## src/rtl/div_iter_unit_pkg.sv

```systemverilog
// Shared definitions for the iterative M-extension divider: op and state
// encodings plus small op-decoding helpers.
package div_iter_unit_pkg;

   typedef enum logic [1:0] {
      OP_DIV  = 2'b00,
      OP_DIVU = 2'b01,
      OP_REM  = 2'b10,
      OP_REMU = 2'b11
   } div_op_e;

   typedef enum logic [1:0] {
      S_IDLE = 2'd0,
      S_CALC = 2'd1,
      S_FIX  = 2'd2,
      S_DONE = 2'd3
   } div_state_e;

   localparam int WORD_W = 32;

   function automatic logic op_is_signed(input div_op_e op);
      return (op == OP_DIV) || (op == OP_REM);
   endfunction

   function automatic logic op_is_rem(input div_op_e op);
      return (op == OP_REM) || (op == OP_REMU);
   endfunction

endpackage

```

## src/rtl/div_iter_unit_div_step.sv

```systemverilog
// Combinational block of BITS_PER_CYCLE restoring division steps on {rem,quot}.
module div_step #(
   parameter int XLEN           = 32,
   parameter int BITS_PER_CYCLE = 1
) (
   input  logic [XLEN:0]   rem_in,
   input  logic [XLEN-1:0] quot_in,
   input  logic [XLEN-1:0] divisor,
   output logic [XLEN:0]   rem_out,
   output logic [XLEN-1:0] quot_out
);

   // One extra remainder bit keeps the shifted partial remainder exact, so a
   // plain compare-and-subtract suffices and no final restore is needed.
   always_comb begin : steps
      logic [XLEN:0]   r;
      logic [XLEN-1:0] q;
      r = rem_in;
      q = quot_in;
      for (int i = 0; i < BITS_PER_CYCLE; i++) begin
         r = {r[XLEN-1:0], q[XLEN-1]};
         q = {q[XLEN-2:0], 1'b0};
         if (r >= {1'b0, divisor}) begin
            r    = r - {1'b0, divisor};
            q[0] = 1'b1;
         end
      end
      rem_out  = r;
      quot_out = q;
   end

endmodule

```

## src/rtl/div_iter_unit.sv

```systemverilog
// Iterative DIV/DIVU/REM/REMU divider (with RV64 W-forms) using valid/ready
// handshakes, optional leading-zero early-out, flush and a passthrough tag.
module div_iter_unit
   import div_iter_unit_pkg::*;
#(
   parameter int XLEN           = 32,
   parameter int BITS_PER_CYCLE = 1,
   parameter int EARLY_OUT      = 1,
   parameter int TAG_W          = 5
) (
   input  logic             clk,
   input  logic             reset,
   input  logic             flush,
   input  logic             in_valid,
   output logic             in_ready,
   input  logic [1:0]       div_op,
   input  logic             is_word_op,
   input  logic [XLEN-1:0]  dividend,
   input  logic [XLEN-1:0]  divisor,
   input  logic [TAG_W-1:0] in_tag,
   output logic             out_valid,
   input  logic             out_ready,
   output logic [XLEN-1:0]  result,
   output logic [TAG_W-1:0] out_tag,
   output logic             busy
);

   localparam int              CNT_W    = $clog2(XLEN + 1);
   localparam int              LOG_BPC  = $clog2(BITS_PER_CYCLE);
   localparam logic [CNT_W-1:0] RND_MASK = ~CNT_W'(BITS_PER_CYCLE - 1);
   localparam logic [XLEN-1:0] ALL_ONES = '1;

   function automatic logic [XLEN-1:0] sext_word(input logic word, input logic [XLEN-1:0] v);
      logic [XLEN-1:0] o;
      o = v;
      if (word) begin
         for (int i = WORD_W; i < XLEN; i++) o[i] = v[WORD_W-1];
      end
      return o;
   endfunction

   div_state_e       state_q, state_d;
   div_op_e          op_in, op_q;
   logic             word_in, sgn_in, accept;
   logic [XLEN-1:0]  dvd_ext, dvs_ext, min_int, dvd_mag, dvs_mag;
   logic             dvd_neg, dvs_neg, dvs_zero, dvd_zero, ovf, fast;
   logic [XLEN-1:0]  fast_val, fix_val, rem_lo;
   logic [CNT_W-1:0] shift_amt, iter_cnt, cnt_q;
   logic [XLEN:0]    rem_q, step_rem;
   logic [XLEN-1:0]  quot_q, dvs_q, step_quot, result_q;
   logic             word_q, q_neg_q, r_neg_q;
   logic [TAG_W-1:0] tag_q;

   assign op_in  = div_op_e'(div_op);
   assign accept = in_valid && (state_q == S_IDLE) && !flush;

   // W-form operands are re-extended from bit 31 so the rest of the datapath
   // can treat every op as full-width; min_int and the checks follow suit.
   always_comb begin
      word_in = (XLEN > WORD_W) && is_word_op;
      sgn_in  = op_is_signed(op_in);
      dvd_ext = dividend;
      dvs_ext = divisor;
      min_int = '0;
      min_int[XLEN-1] = 1'b1;
      if (word_in) begin
         min_int[WORD_W-1] = 1'b1;
         for (int i = WORD_W; i < XLEN; i++) begin
            dvd_ext[i] = sgn_in & dividend[WORD_W-1];
            dvs_ext[i] = sgn_in & divisor[WORD_W-1];
            min_int[i] = 1'b1;
         end
      end
      dvd_neg  = sgn_in & dvd_ext[XLEN-1];
      dvs_neg  = sgn_in & dvs_ext[XLEN-1];
      dvd_mag  = dvd_neg ? -dvd_ext : dvd_ext;
      dvs_mag  = dvs_neg ? -dvs_ext : dvs_ext;
      dvs_zero = (dvs_ext == '0);
      dvd_zero = (dvd_ext == '0);
      ovf      = sgn_in && (dvd_ext == min_int) && (dvs_ext == ALL_ONES);
      fast     = dvs_zero || dvd_zero || ovf;
      fast_val = '0;
      if (dvs_zero)  fast_val = op_is_rem(op_in) ? dvd_ext : ALL_ONES;
      else if (ovf)  fast_val = op_is_rem(op_in) ? '0 : min_int;
   end

   // The dividend is aligned so its first live digit sits at the MSB; a W-form
   // magnitude already carries 32 zero upper bits, which the count absorbs.
   generate
      if (EARLY_OUT != 0) begin : g_early
         function automatic logic [CNT_W-1:0] lzc(input logic [XLEN-1:0] v);
            logic [CNT_W-1:0] n;
            logic             found;
            n     = '0;
            found = 1'b0;
            for (int i = XLEN - 1; i >= 0; i--) begin
               if (!found) begin
                  if (v[i]) found = 1'b1;
                  else      n = n + 1'b1;
               end
            end
            return n;
         endfunction
         assign shift_amt = lzc(dvd_mag) & RND_MASK;
      end else begin : g_fixed
         assign shift_amt = word_in ? CNT_W'(XLEN - WORD_W) : '0;
      end
   endgenerate

   assign iter_cnt = (CNT_W'(XLEN) - shift_amt) >> LOG_BPC;

   div_step #(
      .XLEN           (XLEN),
      .BITS_PER_CYCLE (BITS_PER_CYCLE)
   ) u_step (
      .rem_in   (rem_q),
      .quot_in  (quot_q),
      .divisor  (dvs_q),
      .rem_out  (step_rem),
      .quot_out (step_quot)
   );

   always_ff @(posedge clk or posedge reset) begin
      if (reset) state_q <= S_IDLE;
      else       state_q <= state_d;
   end

   always_comb begin
      state_d = state_q;
      case (state_q)
         S_IDLE: if (in_valid) state_d = fast ? S_DONE : S_CALC;
         S_CALC: if (cnt_q == CNT_W'(1)) state_d = S_FIX;
         S_FIX:  state_d = S_DONE;
         S_DONE: if (out_ready) state_d = S_IDLE;
         default: state_d = S_IDLE;
      endcase
      if (flush) state_d = S_IDLE;
   end

   always_comb begin
      rem_lo = rem_q[XLEN-1:0];
      if (op_is_rem(op_q)) fix_val = r_neg_q ? -rem_lo : rem_lo;
      else                 fix_val = q_neg_q ? -quot_q : quot_q;
   end

   // Fast-path results are produced at accept; iterative ones in FIX.
   always_ff @(posedge clk or posedge reset) begin
      if (reset) begin
         op_q     <= OP_DIV;
         word_q   <= 1'b0;
         q_neg_q  <= 1'b0;
         r_neg_q  <= 1'b0;
         rem_q    <= '0;
         quot_q   <= '0;
         dvs_q    <= '0;
         cnt_q    <= '0;
         result_q <= '0;
         tag_q    <= '0;
      end else if (accept) begin
         op_q    <= op_in;
         word_q  <= word_in;
         q_neg_q <= dvd_neg ^ dvs_neg;
         r_neg_q <= dvd_neg;
         rem_q   <= '0;
         quot_q  <= dvd_mag << shift_amt;
         dvs_q   <= dvs_mag;
         cnt_q   <= iter_cnt;
         tag_q   <= in_tag;
         if (fast) result_q <= sext_word(word_in, fast_val);
      end else if (!flush) begin
         if (state_q == S_CALC) begin
            rem_q  <= step_rem;
            quot_q <= step_quot;
            cnt_q  <= cnt_q - 1'b1;
         end else if (state_q == S_FIX) begin
            result_q <= sext_word(word_q, fix_val);
         end
      end
   end

   assign in_ready  = (state_q == S_IDLE);
   assign busy      = (state_q != S_IDLE);
   assign out_valid = (state_q == S_DONE);
   assign result    = result_q;
   assign out_tag   = tag_q;

endmodule

```

## config.mk

```make
export PLATFORM = asap7
export DESIGN_NAME = div_iter_unit
export DESIGN_NICKNAME = d
export VERILOG_FILES = /design/src/rtl/div_iter_unit_pkg.sv /design/src/rtl/div_iter_unit_div_step.sv /design/src/rtl/div_iter_unit.sv
export SDC_FILE = /design/constraint.sdc
export NUM_CORES = 1
export LEC_CHECK = 0
export BUFFER_PORTS_ARGS = -buffer_cell BUFx2_ASAP7_75t_R
export CORE_MARGIN = 3
export CORE_UTILIZATION = 50
export CORNER = TC
export CTS_CLUSTER_SIZE = 16
export DETAILED_ROUTE_END_ITERATION = 12
export PLACE_DENSITY = 0.7
export REMOVE_ABC_BUFFERS = 1
export SLEW_MARGIN = 5
export SYNTH_ARGS = -nofsm -noshare
export SYNTH_HDL_FRONTEND = slang
export SYNTH_SLANG_ARGS = --single-unit
```

## constraint.sdc

```tcl
# times in ps, capacitances in fF
create_clock -name clk -period 750 [get_ports clk]
set_input_delay 75 -clock clk [delete_from_list [all_inputs] [get_ports clk]]
set_output_delay 75 -clock clk [all_outputs]
set_load 2 [all_outputs]
```

# Word level (Yosys, flattened, before mapping)
# Cells that the tools add are included.
# Widths: inputs -> output; s select.
# classes
n_reduce_logical	20
shift	1
mux	155
n_eq_ne	16
bitwise	3
order_cmp	1
add_sub_neg	38
# op_table
operator	count
$mux 32	21
$mux 6	65
$add 6x1->6 const B	31
$neg 32->32	4
$eq 32x32->1 const B	2
$logic_not 32->1	2
$mux 1	63
$ge 33x32->1	1
$shl 32x6->32	1
$sub 32x32->32	1
$eq 2x2->1 const B	6
$mux 2	5
$pmux 2 s4	1
$eq 6x1->1 const B	1
$ne 3x3->1 const B	2
$reduce_bool 2->1	3
$sub 6x1->6 const B	1
$sub 6x6->6 const A	1
$logic_or 1x1->1	5
$logic_and 1x1->1	4
$logic_not 2->1	2
$ne 2x1->1 const B	2
$reduce_and 4->1	1
$ne 3x2->1 const B	1
7 further kinds	8
# totals
wordCells	244
output_inout_bits	40
reg_bits	145

# Logic depth before layout (Yosys ltp)
# Gate-level depths: netlist of run 1.
# depth
ltp_word	100
mapped_depth	24
mapped_depth_nobuf	23

# Cells and area by module
# Synthesis of run 1 repeated with hierarchy kept, for this count alone.
# unflattened
hier_cells	2085
hier_area_um2	250.616
# modules_own_cells
module	cells_each	instances	seq_area_each_um2	area_per_inst_um2
div_iter_unit	1595	1	54.967	197.749
div_step	490	1	0.000	52.867

# Worst setup path before layout of run 1
# No wires, ideal clock.
# synth_path
path_type	reg-to-reg
startpoint	reg rem_q[0]
endpoint	reg rem_q[30]
path_buffers	1
period_less_slack_ps	774.4
setup_time_ps	8.7
stages_incl_launch_ff	24
arrival_ps	765.7
path_slack_ps	-24.4
path_cell_list	DFFASRHQNx1 -> INVx1 -> FAx1 -> FAx1 -> INVx1 -> FAx1 -> INVx1 -> MAJx2 -> AOI221x1 -> OA222x2 -> OR4x1 -> AND5x1 -> AO21x1 -> AOI221x1 -> OA22x2 -> OR3x1 -> AO222x2 -> AO221x1 -> BUFx2 -> AND3x1 -> OR3x1 -> OA211x2 -> OA22x2 -> OR3x1
# synth_between
elab_chain_len	5
# synth_lines
item	line_no	text
start, declared	div_iter_unit.sv:49	logic [XLEN:0] rem_q, step_rem;
start signal, assigned	div_iter_unit.sv:172	rem_q <= step_rem;
$sub 32x32->32 or $ge 33x32->1 (tied branches)	div_iter_unit_div_step.sv:24, div_iter_unit_div_step.sv:23	
$mux 32 *	div_iter_unit_div_step.sv:23	if (r >= {1'b0, divisor}) begin
$mux 32 *	div_iter_unit.sv:171	if (state_q == S_CALC) begin
$mux 32 *	div_iter_unit.sv:170	end else if (!flush) begin
$mux 32 *	div_iter_unit.sv:159	end else if (accept) begin
# Every way passes the cells marked *; elsewhere a longest branch is shown, timed or not. The select of a mux whose other input is x is not followed.
# A chain may end at the register's enable or synchronous reset.

# Final worst setup path of run 1
# layout_path
startpoint	reg dvs_q[0]
endpoint	reg rem_q[28]
# layout_between
elab_chain_len	5
# layout_lines
item	line_no	text
start, declared	div_iter_unit.sv:50	logic [XLEN-1:0] quot_q, dvs_q, step_quot, result_q;
start signal, assigned	div_iter_unit.sv:166	dvs_q <= dvs_mag;
$sub 32x32->32 or $ge 33x32->1 (tied branches)	div_iter_unit_div_step.sv:24, div_iter_unit_div_step.sv:23	
$mux 32 *	div_iter_unit_div_step.sv:23	
$mux 32 *	div_iter_unit.sv:171	
$mux 32 *	div_iter_unit.sv:170	
$mux 32 *	div_iter_unit.sv:159	
# Marked as above.

==> run_results.csv, run 1 <==
group,metric,value,unit
sta,fin_skew,5.98,ps
pwr,powerDensity,8040,nW/um^2
floorplanning,fp.dieArea,742,um^2
detailed_routing,wl_per_cell,2.59,um
clocking,cts_inserted_buffers,17,
finish,drive_above_1_share,0.394,
floorplanning,die_h,27.2,um
clocking,htreeDepth,4,
pwr,finalPower,2.07,mW
yosys,yosys_warnings,1,
setup_path,slowest_stage,"DFFASRHQNx1",
setup_path,cp-start-kind,"register",
finish,diodes,0,
sta,setup_violations,24,
outcome,violations,"setup timing",
setup_path,worst-path-buf-inv,4,
yosys,syn_area,226,um^2
global_routing,track_usage,0.0935,
detailed_routing,vias,18900,
setup_path,worst_path_largest_cell_delay,60,ps
sta,min_period,763,ps
sta,relSlewSlack,0.159,
setup_path,crit_chain,"INVx1 -> NAND2x1 -> FAx1 -> FAx1 -> INVx1 -> FAx1 -> INVx1 -> MAJx2 -> AOI221x1 -> OA222x2 -> OR4x1 -> AND5x1 -> AO21x1 -> AOI221x1 -> OA22x2 -> OR3x1 -> AO222x2 -> AO221x1 -> BUFx3 -> NAND3x1 -> AO31x2 -> AND3x1 -> XNOR2x2 -> AO22x1",
setup_path,crit_family,"compound AO/OA/AOI/OAI gates",
setup_path,arrival,842,ps
finish,flow.area_growth_from_synthesis,14.3,%
floorplanning,core,441,um^2
sta,setup_slack,-13.2,ps
clocking,cts_tree,"done",
finish,mostFrequentLayoutCells,"191 x INVx1, 169 x AO21x1, 148 x BUFx3",
detailed_routing,via_per_inst,8.14,
global_routing,grt_pass1_vias,16600,
setup_path,worstPathRequired,829,ps
yosys,synth_seq_cells,144,
yosys,seq_area_frac_synth,0.242,
sta,fmax,1.31,GHz
global_routing,grt_max_degree,81,
setup_path,end_kind,"register",
yosys,async_reset_ff_frac,1.00,
pwr,irDropWorstVdd,0.00404,V
clocking,cts_buffer_depth,2,
floorplanning,start_util,0.512,
sta,rsz0062_at_grt,"true",
sta,slew_viol_final,0,
finish,mostFrequentLayoutCell,"INVx1",
yosys,avgSynthCellArea,0.123,um^2
finish,num-fill-cells,2445,
detailed_routing,post-route-drc-count,0,
clocking,clk_latency,88,ps
detailed_routing,routed_wl,6020,um
clocking,cts.clk_slew.worst_paths,15,ps
yosys,yosys_most_used_dff,"DFFASRHQNx1",
sta,worstMarginPinSlew,269,ps
detailed_routing,firstDrtPassIters,4,
detailed_routing,drtIter0Drc,546,
detailed_routing,antenna_left,0,
setup_path,reg2reg_depth,24,
pwr,p_leak,212,nW
global_routing,gr-total-overflow,0,
floorplanning,fp-row-count,77,
setup_path,critPathMaxFanout,5,
setup_path,crit_type,"register to register",
floorplanning,die_w,27.2,um
yosys,syn_inst,1829,
worst_hold_path,hp-class,"primary input to asynchronous set/reset pin",
placement,portBuffers,115,
finish,fin_util,0.585,
floorplanning,ioPinCount,117,
clocking,cts_root_buffer,"BUFx4",
global_routing,grt_pass1_wl,8970,um
placement,dp.final_hpwl,4690,um
yosys,ys_types,46,
setup_path,path_depth,24,
placement,place_congestion,0.606,
sta,final.period_utilization,1.02,
sta,finalHoldViolCount,0,
clocking,cts_sinks,144,
finish,nets,2235,
outcome,status,"finished with violations",
run,cap_violations,0,
## cell families after synthesis
kind of cell             Yosys count  synth area share
adder cells (fa/ha/maj)           19            0.0120
AO/OA/AOI/OAI                    614             0.310
flip-flops                       144             0.242
other                              1          0.000194
AND/OR/NAND/NOR                  573             0.243
XOR/XNOR                         162             0.115
buffers and inverters            316            0.0781
## worst register-to-register path, delay by kind of cell (launching register included)
family,cells,stage delay (ps)
and+or+nand+nor,6,157
buffers and inverters,4,81
xor gates and xnor gates,1,35
DFF,1,60
AOI/OAI and AO/OA,9,295
adders and majority gates,4,128
## path summary, 6_finish.rpt
| path | startpoint | endpoint | slack, ps |
|---|---|---|---|
| worst max register to register | dvs_q[0] | rem_q[28] | -13 |
| max in group asynchronous | reset | rem_q[4] | 599 |
| worst max-delay path | dvs_q[0] | rem_q[28] | -13 |
| min in group clk | div_op[0] | q_neg_q | 16 |
| worst min-delay path | reset | result[20] | 2 |
| worst min register to register | result[29] | result[29] | 57 |
## stage by stage
stage          cells  hold WS, ps  area [um^2]  setup slack, ps  setup TNS (ps)
4_1_cts         2317         11.1          257            -12.2           -41.3
3_3_place_gp    2279         57.7          251            -27.9            -821
3_5_place_dp    2279         58.0          251            -32.0           -1188
2_1_floorplan   1848         56.0          223             -157           -7219
6_report        2322         2.48          258            -13.2            -167
5_1_grt         2322         4.78          258            -37.1            -863
## report_power, final
part | internal, mW | total [mW] | switching [mW]
clock | 0.116 | 0.215 | 0.0987
sequential | 0.367 | 0.511 | 0.144
combinational | 0.713 | 1.35 | 0.635
total | 1.20 | 2.07 | 0.878
## flip-flops by register name (all words and copies together), names as in the netlist
register and cells:
op_q 1, r_neg_q 1, state_q 2, out_tag 5
quot_q 32, rem_q 32, q_neg_q 1, cnt_q 6
dvs_q 32, result 32
## layout make-up
cell class	count	area (um^2)	share of cell area
well taps	154	4.49	0.0174
flip-flops and latches	144	54.6	0.212
clock buffers	21	3.99	0.0155
repair buffers	288	25.3	0.0979
inverters	192	8.44	0.0327
multi-input cells	1368	154	0.597
tie cells	144	6.30	0.0244
clock inverters	11	0.977	0.00379
## repair_timing
action                                  in CTS  in global routing
setup buffers                                4                  3
pin swaps                                    7                 21
hold buffers                                 0                  0
gates cloned                                 2                  3
endpoints found under the setup margin      14                 32
gates resized for setup                      9                 12
## cell usage after synthesis, types with 2 or more instances
master         n  area (um^2)
AND2x2        70         6.12
AND3x1        87         7.61
AND4x1        39         3.98
AND5x1        19         2.22
AND5x2         3        0.875
AO211x2        3        0.700
AO21x1       170         14.9
AO221x1       39         5.69
AO222x2        2        0.350
AO22x1        17         2.23
AO31x2         7         1.63
AO32x1        22         2.57
AOI211x1      10         1.75
AOI21x1       62         7.23
AOI221x1       5         1.02
AOI22x1        2        0.292
BUFx2        117         8.53
BUFx3          5        0.437
DFFASRHQNx1  144         54.6
FAx1           3        0.612
INVx1        192         8.40
MAJx2         16         2.10
NAND2x1      114         9.97
NAND3x1       24         3.85
NOR2x1        40         3.50
NOR3x1         5        0.802
OA211x2       78         9.10
OA21x2       136         13.9
OA22x2         4        0.583
OA31x2        13         2.84
OAI21x1       39         4.55
OAI22x1        3        0.437
OR2x2         33         2.89
OR3x1         93         8.14
OR4x1         36         3.67
OR5x1          8        0.933
XNOR2x2      138         22.1
XOR2x2        23         3.69
## metal layers
layer  global-route usage  wire [um]  up-vias
M2                  0.222       2210    10500
M4                 0.0243        739      117
M7                      0          0        -
M1                      -          -     7038
M3                  0.185       2880     1259
M5                 0.0225        194        2
M6                      0          0        0
No activity file was read; power rests on OpenSTA's default activity.
==> inputs of run 2 (changes only) <==
--- a/config.mk
+++ b/config.mk
@@ -5,13 +5,13 @@
 export SDC_FILE = /design/constraint.sdc
 export NUM_CORES = 1
 export LEC_CHECK = 0
-export BUFFER_PORTS_ARGS = -buffer_cell BUFx2_ASAP7_75t_R
+export BUFFER_PORTS_ARGS = -buffer_cell BUFx3_ASAP7_75t_R
 export CORE_MARGIN = 3
-export CORE_UTILIZATION = 50
+export CORE_UTILIZATION = 56
 export CORNER = TC
 export CTS_CLUSTER_SIZE = 16
 export DETAILED_ROUTE_END_ITERATION = 12
-export PLACE_DENSITY = 0.7
+export PLACE_DENSITY = 0.77
 export REMOVE_ABC_BUFFERS = 1
 export SLEW_MARGIN = 5
 export SYNTH_ARGS = -nofsm -noshare
==> run_results.csv, run 2 (synthesis results as in run 1) <==
group,metric,value,unit
sta,holdWs,10.2,ps
sta,setup_slack,-26.2,ps
run,cap_violations,0,
pwr,irDropWorstVdd,0.00371,V
detailed_routing,post-route-drc-count,0,
placement,place_congestion,0.623,
clocking,cts_inserted_buffers,17,
floorplanning,fp.dieArea,680,um^2
finish,flow.area_growth_from_synthesis,15.6,%
pwr,internal_power,1.22,mW
sta,slew_viol_final,0,
sta,rsz0062_at_grt,"true",
sta,setup_violations,32,
global_routing,track_usage,0.0999,
finish,mostFrequentLayoutCell,"BUFx3",
pwr,p_comb_frac,0.656,
detailed_routing,antenna_left,0,
sta,finalHoldViolCount,0,
detailed_routing,wl_m2,2040,um
outcome,violations,"setup timing",
floorplanning,fp-row-count,73,
finish,mostFrequentLayoutCells,"267 x BUFx3, 191 x INVx1, 169 x AO21x1",
sta,min_period,776,ps
setup_path,critPathMaxFanout,6,
global_routing,grt_max_degree,124,
pwr,p_seq_frac,0.243,
setup_path,cp-start-kind,"register",
clocking,htreeDepth,4,
outcome,status,"finished with violations",
floorplanning,ioPinCount,117,
sta,relSlewSlack,0.168,
finish,drive_above_1_share,0.396,
placement,dp.final_hpwl,4580,um
detailed_routing,wl_per_cell,2.54,um
placement,preCtsSetupSlack,-41.9,ps
sta,fmax,1.29,GHz
sta,final.period_utilization,1.03,
sta,fin_skew,5.88,ps
sta,setup_tns,-529,ps
global_routing,grt_pass1_wl,8870,um
placement,portBuffers,115,
floorplanning,die_h,26.1,um
sta,worstMarginPinSlew,266,ps
detailed_routing,vias,19300,
floorplanning,start_util,0.572,
clocking,clk_latency,89,ps
pwr,power.net_switching,0.883,mW
finish,fin_util,0.661,
clocking,cts_root_buffer,"BUFx4",
pwr,powerDensity,8070,nW/um^2
pwr,p_leak,220,nW
clocking,cts_buffer_depth,2,
setup_path,worstPathRequired,817,ps
global_routing,grt_pass1_vias,16400,
clocking,cts_tree,"done",
pwr,p_clk_frac,0.101,
setup_path,end_kind,"register",
detailed_routing,wl_m4,834,um
detailed_routing,firstDrtPassIters,4,
setup_path,crit_type,"register to register",
finish,nets,2244,
detailed_routing,wl_m3,2810,um
finish,diodes,0,
detailed_routing,routed_wl,5890,um
detailed_routing,drtIter0Drc,430,
pwr,finalPower,2.10,mW
global_routing,gr-total-overflow,0,
pwr,swShare,0.420,
detailed_routing,via_per_inst,8.31,
setup_path,arrival,843,ps
floorplanning,die_w,26.1,um
worst_hold_path,hp-class,"primary input to asynchronous set/reset pin",
clocking,cts.clk_slew.worst_paths,16,ps
clocking,cts_sinks,144,
floorplanning,core,395,um^2
-- run 2: cell types whose count changed in the layout (fill, tap and decap cells not counted), moves of 2 or more --
cell	delta
BUFx6f	+3
BUFx3	+119
BUFx4f	-2
BUFx2	-114
-- run 2: power groups by stage --
stage	clock, mW	combinational (mW)	sequential (mW)
2_1_floorplan	0	1.05	0.515
3_3_place_gp	0	1.29	0.513
4_1_cts	0.215	1.32	0.511
3_5_place_dp	0	1.30	0.516
5_1_grt	0.222	1.43	0.520
6_report	0.213	1.38	0.511
-- run 2: stage by stage --
step           std cells  area [um^2]
2_1_floorplan       1848          223
4_1_cts             2308          258
3_5_place_dp        2270          252
3_3_place_gp        2270          252
6_report            2323          261
5_1_grt             2323          261
-- run 2: metal layers --
layer,global-route usage,part of all wire
M5,0.0264,0.035
M3,0.195,0.48
M6,0,0.00017
M4,0.0290,0.14
M7,0,0
M2,0.236,0.35
-- run 2: cell type report --
cell class	instances	area (um^2)
clock inverter	11	0.991
inverter	192	8.44
timing repair buffer	297	28.5
tap	146	4.26
tie	144	6.30
clock buffer	21	3.97
multi-input combinational	1368	154
fill	2069	134
sequential	144	54.6
-- run 2: worst max-delay path, cell delays in order, from the launching register on --
cell and delay, ps:
DFFASRHQNx1 62, INVx1 19, NAND2x1 16, FAx1 32
FAx1 33, BUFx3 27, MAJx2 27, AO221x1 35
OA211x2 41, OR3x1 31, AO221x1 35, OA211x2 40
AO211x2 27, AO222x2 46, AO221x1 36, AND5x1 27
OR3x1 33, AO221x1 36, AO21x2 41, BUFx6f 26
BUFx6f 19, BUFx12f 19, NAND3x1 14, AO32x1 26
-- run 2: what timing repair did --
| action | 4_1_cts | 5_1_grt |
|---|---|---|
| setup buffers | 5 | 10 |
| hold buffers | 1 | 0 |
| gates cloned | 0 | 4 |
| gates resized for setup | 0 | 26 |
| pin swaps | 3 | 24 |
| endpoints found under the setup margin | 16 | 31 |
| hold endpoints to repair | 21 | 0 |
-- run 2: path summary, 6_finish.rpt --
check | from | to | slack [ps] | cells past startpoint
hold reg to reg | result[8] | result[8] | 57 | 1
hold / removal | reset | out_tag[1] | 10 | 3
max in group asynchronous | reset | op_q[1] | 573 | 5
setup / recovery | dvs_q[0] | rem_q[10] | -26 | 23
setup reg to reg | dvs_q[0] | rem_q[10] | -26 | 23
min in group clk | div_op[0] | q_neg_q | 11 | 3
==> inputs of run 3 (changes only) <==
--- a/config.mk
+++ b/config.mk
@@ -5,13 +5,14 @@
 export SDC_FILE = /design/constraint.sdc
 export NUM_CORES = 1
 export LEC_CHECK = 0
+export ABC_AREA = 1
 export BUFFER_PORTS_ARGS = -buffer_cell BUFx3_ASAP7_75t_R
 export CORE_MARGIN = 3
-export CORE_UTILIZATION = 56
+export CORE_UTILIZATION = 57
 export CORNER = TC
 export CTS_CLUSTER_SIZE = 16
 export DETAILED_ROUTE_END_ITERATION = 12
-export PLACE_DENSITY = 0.77
+export PLACE_DENSITY = 0.78
 export REMOVE_ABC_BUFFERS = 1
 export SLEW_MARGIN = 5
 export SYNTH_ARGS = -nofsm -noshare
==> run_results.csv, run 3 <==
group,metric,value,unit
outcome,status,"finished clean",
finish,multiInputGateArea,168,um^2
finish,num-fill-cells,2307,
global_routing,track_usage,0.103,
floorplanning,fp.dieArea,709,um^2
sta,worstMarginPinSlew,267,ps
yosys,netlist_top_cells_count,"260 x NOR2x1, 250 x AO21x1, 225 x INVx1, 184 x OAI21x1, 171 x NAND2x1",
global_routing,grt_max_degree,110,
placement,dp.final_hpwl,4970,um
worst_hold_path,hold_depth,2,
placement,dp_cells,2445,
yosys,yosysTopAreaCellShare,0.225,
sta,rsz0062_at_grt,"false",
yosys,synth_area_leaders,"DFFASRHQNx1 22%, NOR2x1 9.4%, AO21x1 9.0%, OAI21x1 8.8%, AOI21x1 6.5%",
detailed_routing,routed_wl,6220,um
yosys,avgSynthCellArea,0.116,um^2
run,cap_violations,0,
setup_path,end_kind,"register",
detailed_routing,wl_per_cell,2.50,um
sta,final.period_utilization,0.962,
finish,mostFrequentLayoutCells,"260 x NOR2x1, 249 x AO21x1, 221 x INVx1",
clocking,htreeDepth,4,
global_routing,gr-total-overflow,0,
clocking,clk_latency,89,ps
yosys,seq_area_frac_synth,0.225,
sta,slew_viol_final,0,
worst_hold_path,min_delay_worst_endpoint,"out_tag[2]",
sta,relSlewSlack,0.164,
floorplanning,die_h,26.6,um
sta,setup_violations,0,
worst_hold_path,hp-class,"primary input to register",
clocking,cts_root_buffer,"BUFx4",
setup_path,crit_type,"register to register",
setup_path,arrival,790,ps
sta,finalHoldViolCount,0,
finish,register_area,54.6,um^2
global_routing,grt_pass1_wl,9420,um
yosys,syn_inst,2095,
pwr,irDropWorstVdd,0.00416,V
floorplanning,die_w,26.6,um
clocking,cts.clk_slew.worst_paths,15,ps
detailed_routing,antenna_left,0,
pwr,powerDensity,9110,nW/um^2
setup_path,worstPathRequired,819,ps
floorplanning,core,417,um^2
pwr,p_leak,195,nW
detailed_routing,firstDrtPassIters,4,
placement,place_congestion,0.611,
finish,nets,2401,
detailed_routing,vias,19500,
sta,fin_skew,6.19,ps
setup_path,critPathMaxFanout,25,
setup_path,r2r_slack,29,ps
yosys,synth_seq_cells,144,
floorplanning,fp-row-count,75,
clocking,cts_buffer_depth,2,
finish,final_cells,2484,
detailed_routing,post-route-drc-count,0,
finish,mostFrequentLayoutCell,"NOR2x1",
floorplanning,start_util,0.583,
setup_path,timing.rr.end,"quot_q[0]",
worst_hold_path,worstHoldStart,"in_tag[2]",
clocking,cts_sinks,144,
setup_path,cp-start-kind,"register",
pwr,finalPower,2.43,mW
sta,min_period,721,ps
finish,diodes,0,
yosys,ys_types,42,
yosys,yosys_warnings,1,
setup_path,reg2reg_depth,26,
global_routing,grt_pass1_vias,17600,
floorplanning,ioPinCount,117,
clocking,cts_inserted_buffers,17,
yosys,synth.most_common_cell,"NOR2x1",
yosys,yosys.area.top_type,"DFFASRHQNx1",
finish,flow.area_growth_from_synthesis,9.95,%
detailed_routing,drtIter0Drc,410,
yosys,yosys_most_used_dff,"DFFASRHQNx1",
yosys,syn_area,243,um^2
setup_path,r2r-start,"quot_q[31]",
detailed_routing,via_per_inst,7.87,
yosys,async_reset_ff_frac,1.00,
sta,fmax,1.39,GHz
finish,drive_above_1_share,0.249,
clocking,cts_tree,"done",
placement,portBuffers,115,
## run 3: cell types whose count changed after synthesis, sizes merged, moves of 60 or more
cell	before	now
NAND2	114	174
NOR2	40	264
OAI21	39	184
XNOR2	139	52
AOI21	62	136
AO21	171	250
OA211	78	7
## run 3: how the worst max path moves through the flow
stage / start / end / slack [ps] / depth (start not counted)
detailed placement: divisor[0] / result[18] / -20 / 26
floorplan: dividend[31] / quot_q[12] / -469 / 26
finish: quot_q[31] / quot_q[0] / 29 / 26
global placement: divisor[0] / result[29] / -11 / 26
global route: quot_q[31] / rem_q[12] / 0.9 / 27
CTS: quot_q[31] / rem_q[12] / 18 / 27
## run 3: cells by family (layout without fill, tap and decap cells)
group | after synthesis | after routing | synth area share
buffers and inverters | 353 | 449 | 0.0819
AO/OA/AOI/OAI | 733 | 733 | 0.324
other | 1 | 144 | 0.000180
AND/OR/NAND/NOR | 748 | 748 | 0.292
flip-flops | 144 | 144 | 0.225
adder cells (fa/ha/maj) | 5 | 5 | 0.00360
XOR/XNOR | 111 | 111 | 0.0734
## run 3: metal layers
metal,routed length [um],global-route usage,vias to the layer above
M7,0,0,-
M6,10,0,0
M5,165,0.0202,4
M4,1080,0.0553,123
M3,2920,0.199,1406
M2,2030,0.230,10700
M1,-,-,7293
## run 3: cell type report
type,instances,share of cell area
flip-flops and latches,144,0.205
clock inverters,1,0.000273
clock buffers,31,0.0204
repair buffers,187,0.0661
multi-input cells,1597,0.630
well taps,150,0.0164
inverters,230,0.0383
tie cells,144,0.0236
## run 3: worst max-delay path, stage by stage (launching register included)
cell	delay, ps
DFFASRHQNx1	61
INVx1	18
OR2x2	25
FAx1	26
FAx1	34
INVx1	17
AO21x1	27
AOI22x1	18
INVx1	12
OA21x2	27
OR3x1	33
AOI22x1	20
AOI211x1	19
AO21x1	29
NOR2x1	16
OA21x2	28
AO21x1	24
AO21x2	29
AO21x1	25
AND2x2	26
AND3x1	33
INVx1	13
OAI21x1	16
BUFx3	48
AO21x1	28
AO21x1	18
OA21x2	23
## run 3: repair_timing
action                                  4_1_cts  5_1_grt
endpoints found under the setup margin        0       17
hold endpoints to repair                      0        4
hold buffers                                  0        4
setup buffers                                 0        3
gates resized for setup                       0        6
## run 3: power by group
group	switching, mW	internal [mW]	leakage [nW]
sequential	0.169	0.384	24.4
combinational	0.840	0.801	162
clock	0.0905	0.146	7.94
total	1.10	1.33	195
## run 3: stage by stage
step	setup slack [ps]	hold WS [ps]	utilization	area [um^2]	setup TNS [ps]
6_report	28.5	5.48	0.640	267	0
3_3_place_gp	-10.8	57.0	0.626	261	-150
2_1_floorplan	-469	54.8	-	239	-31616
3_5_place_dp	-19.8	57.2	0.626	261	-531
4_1_cts	17.8	1.61	0.639	266	0
5_1_grt	0.894	0.447	0.640	267	0
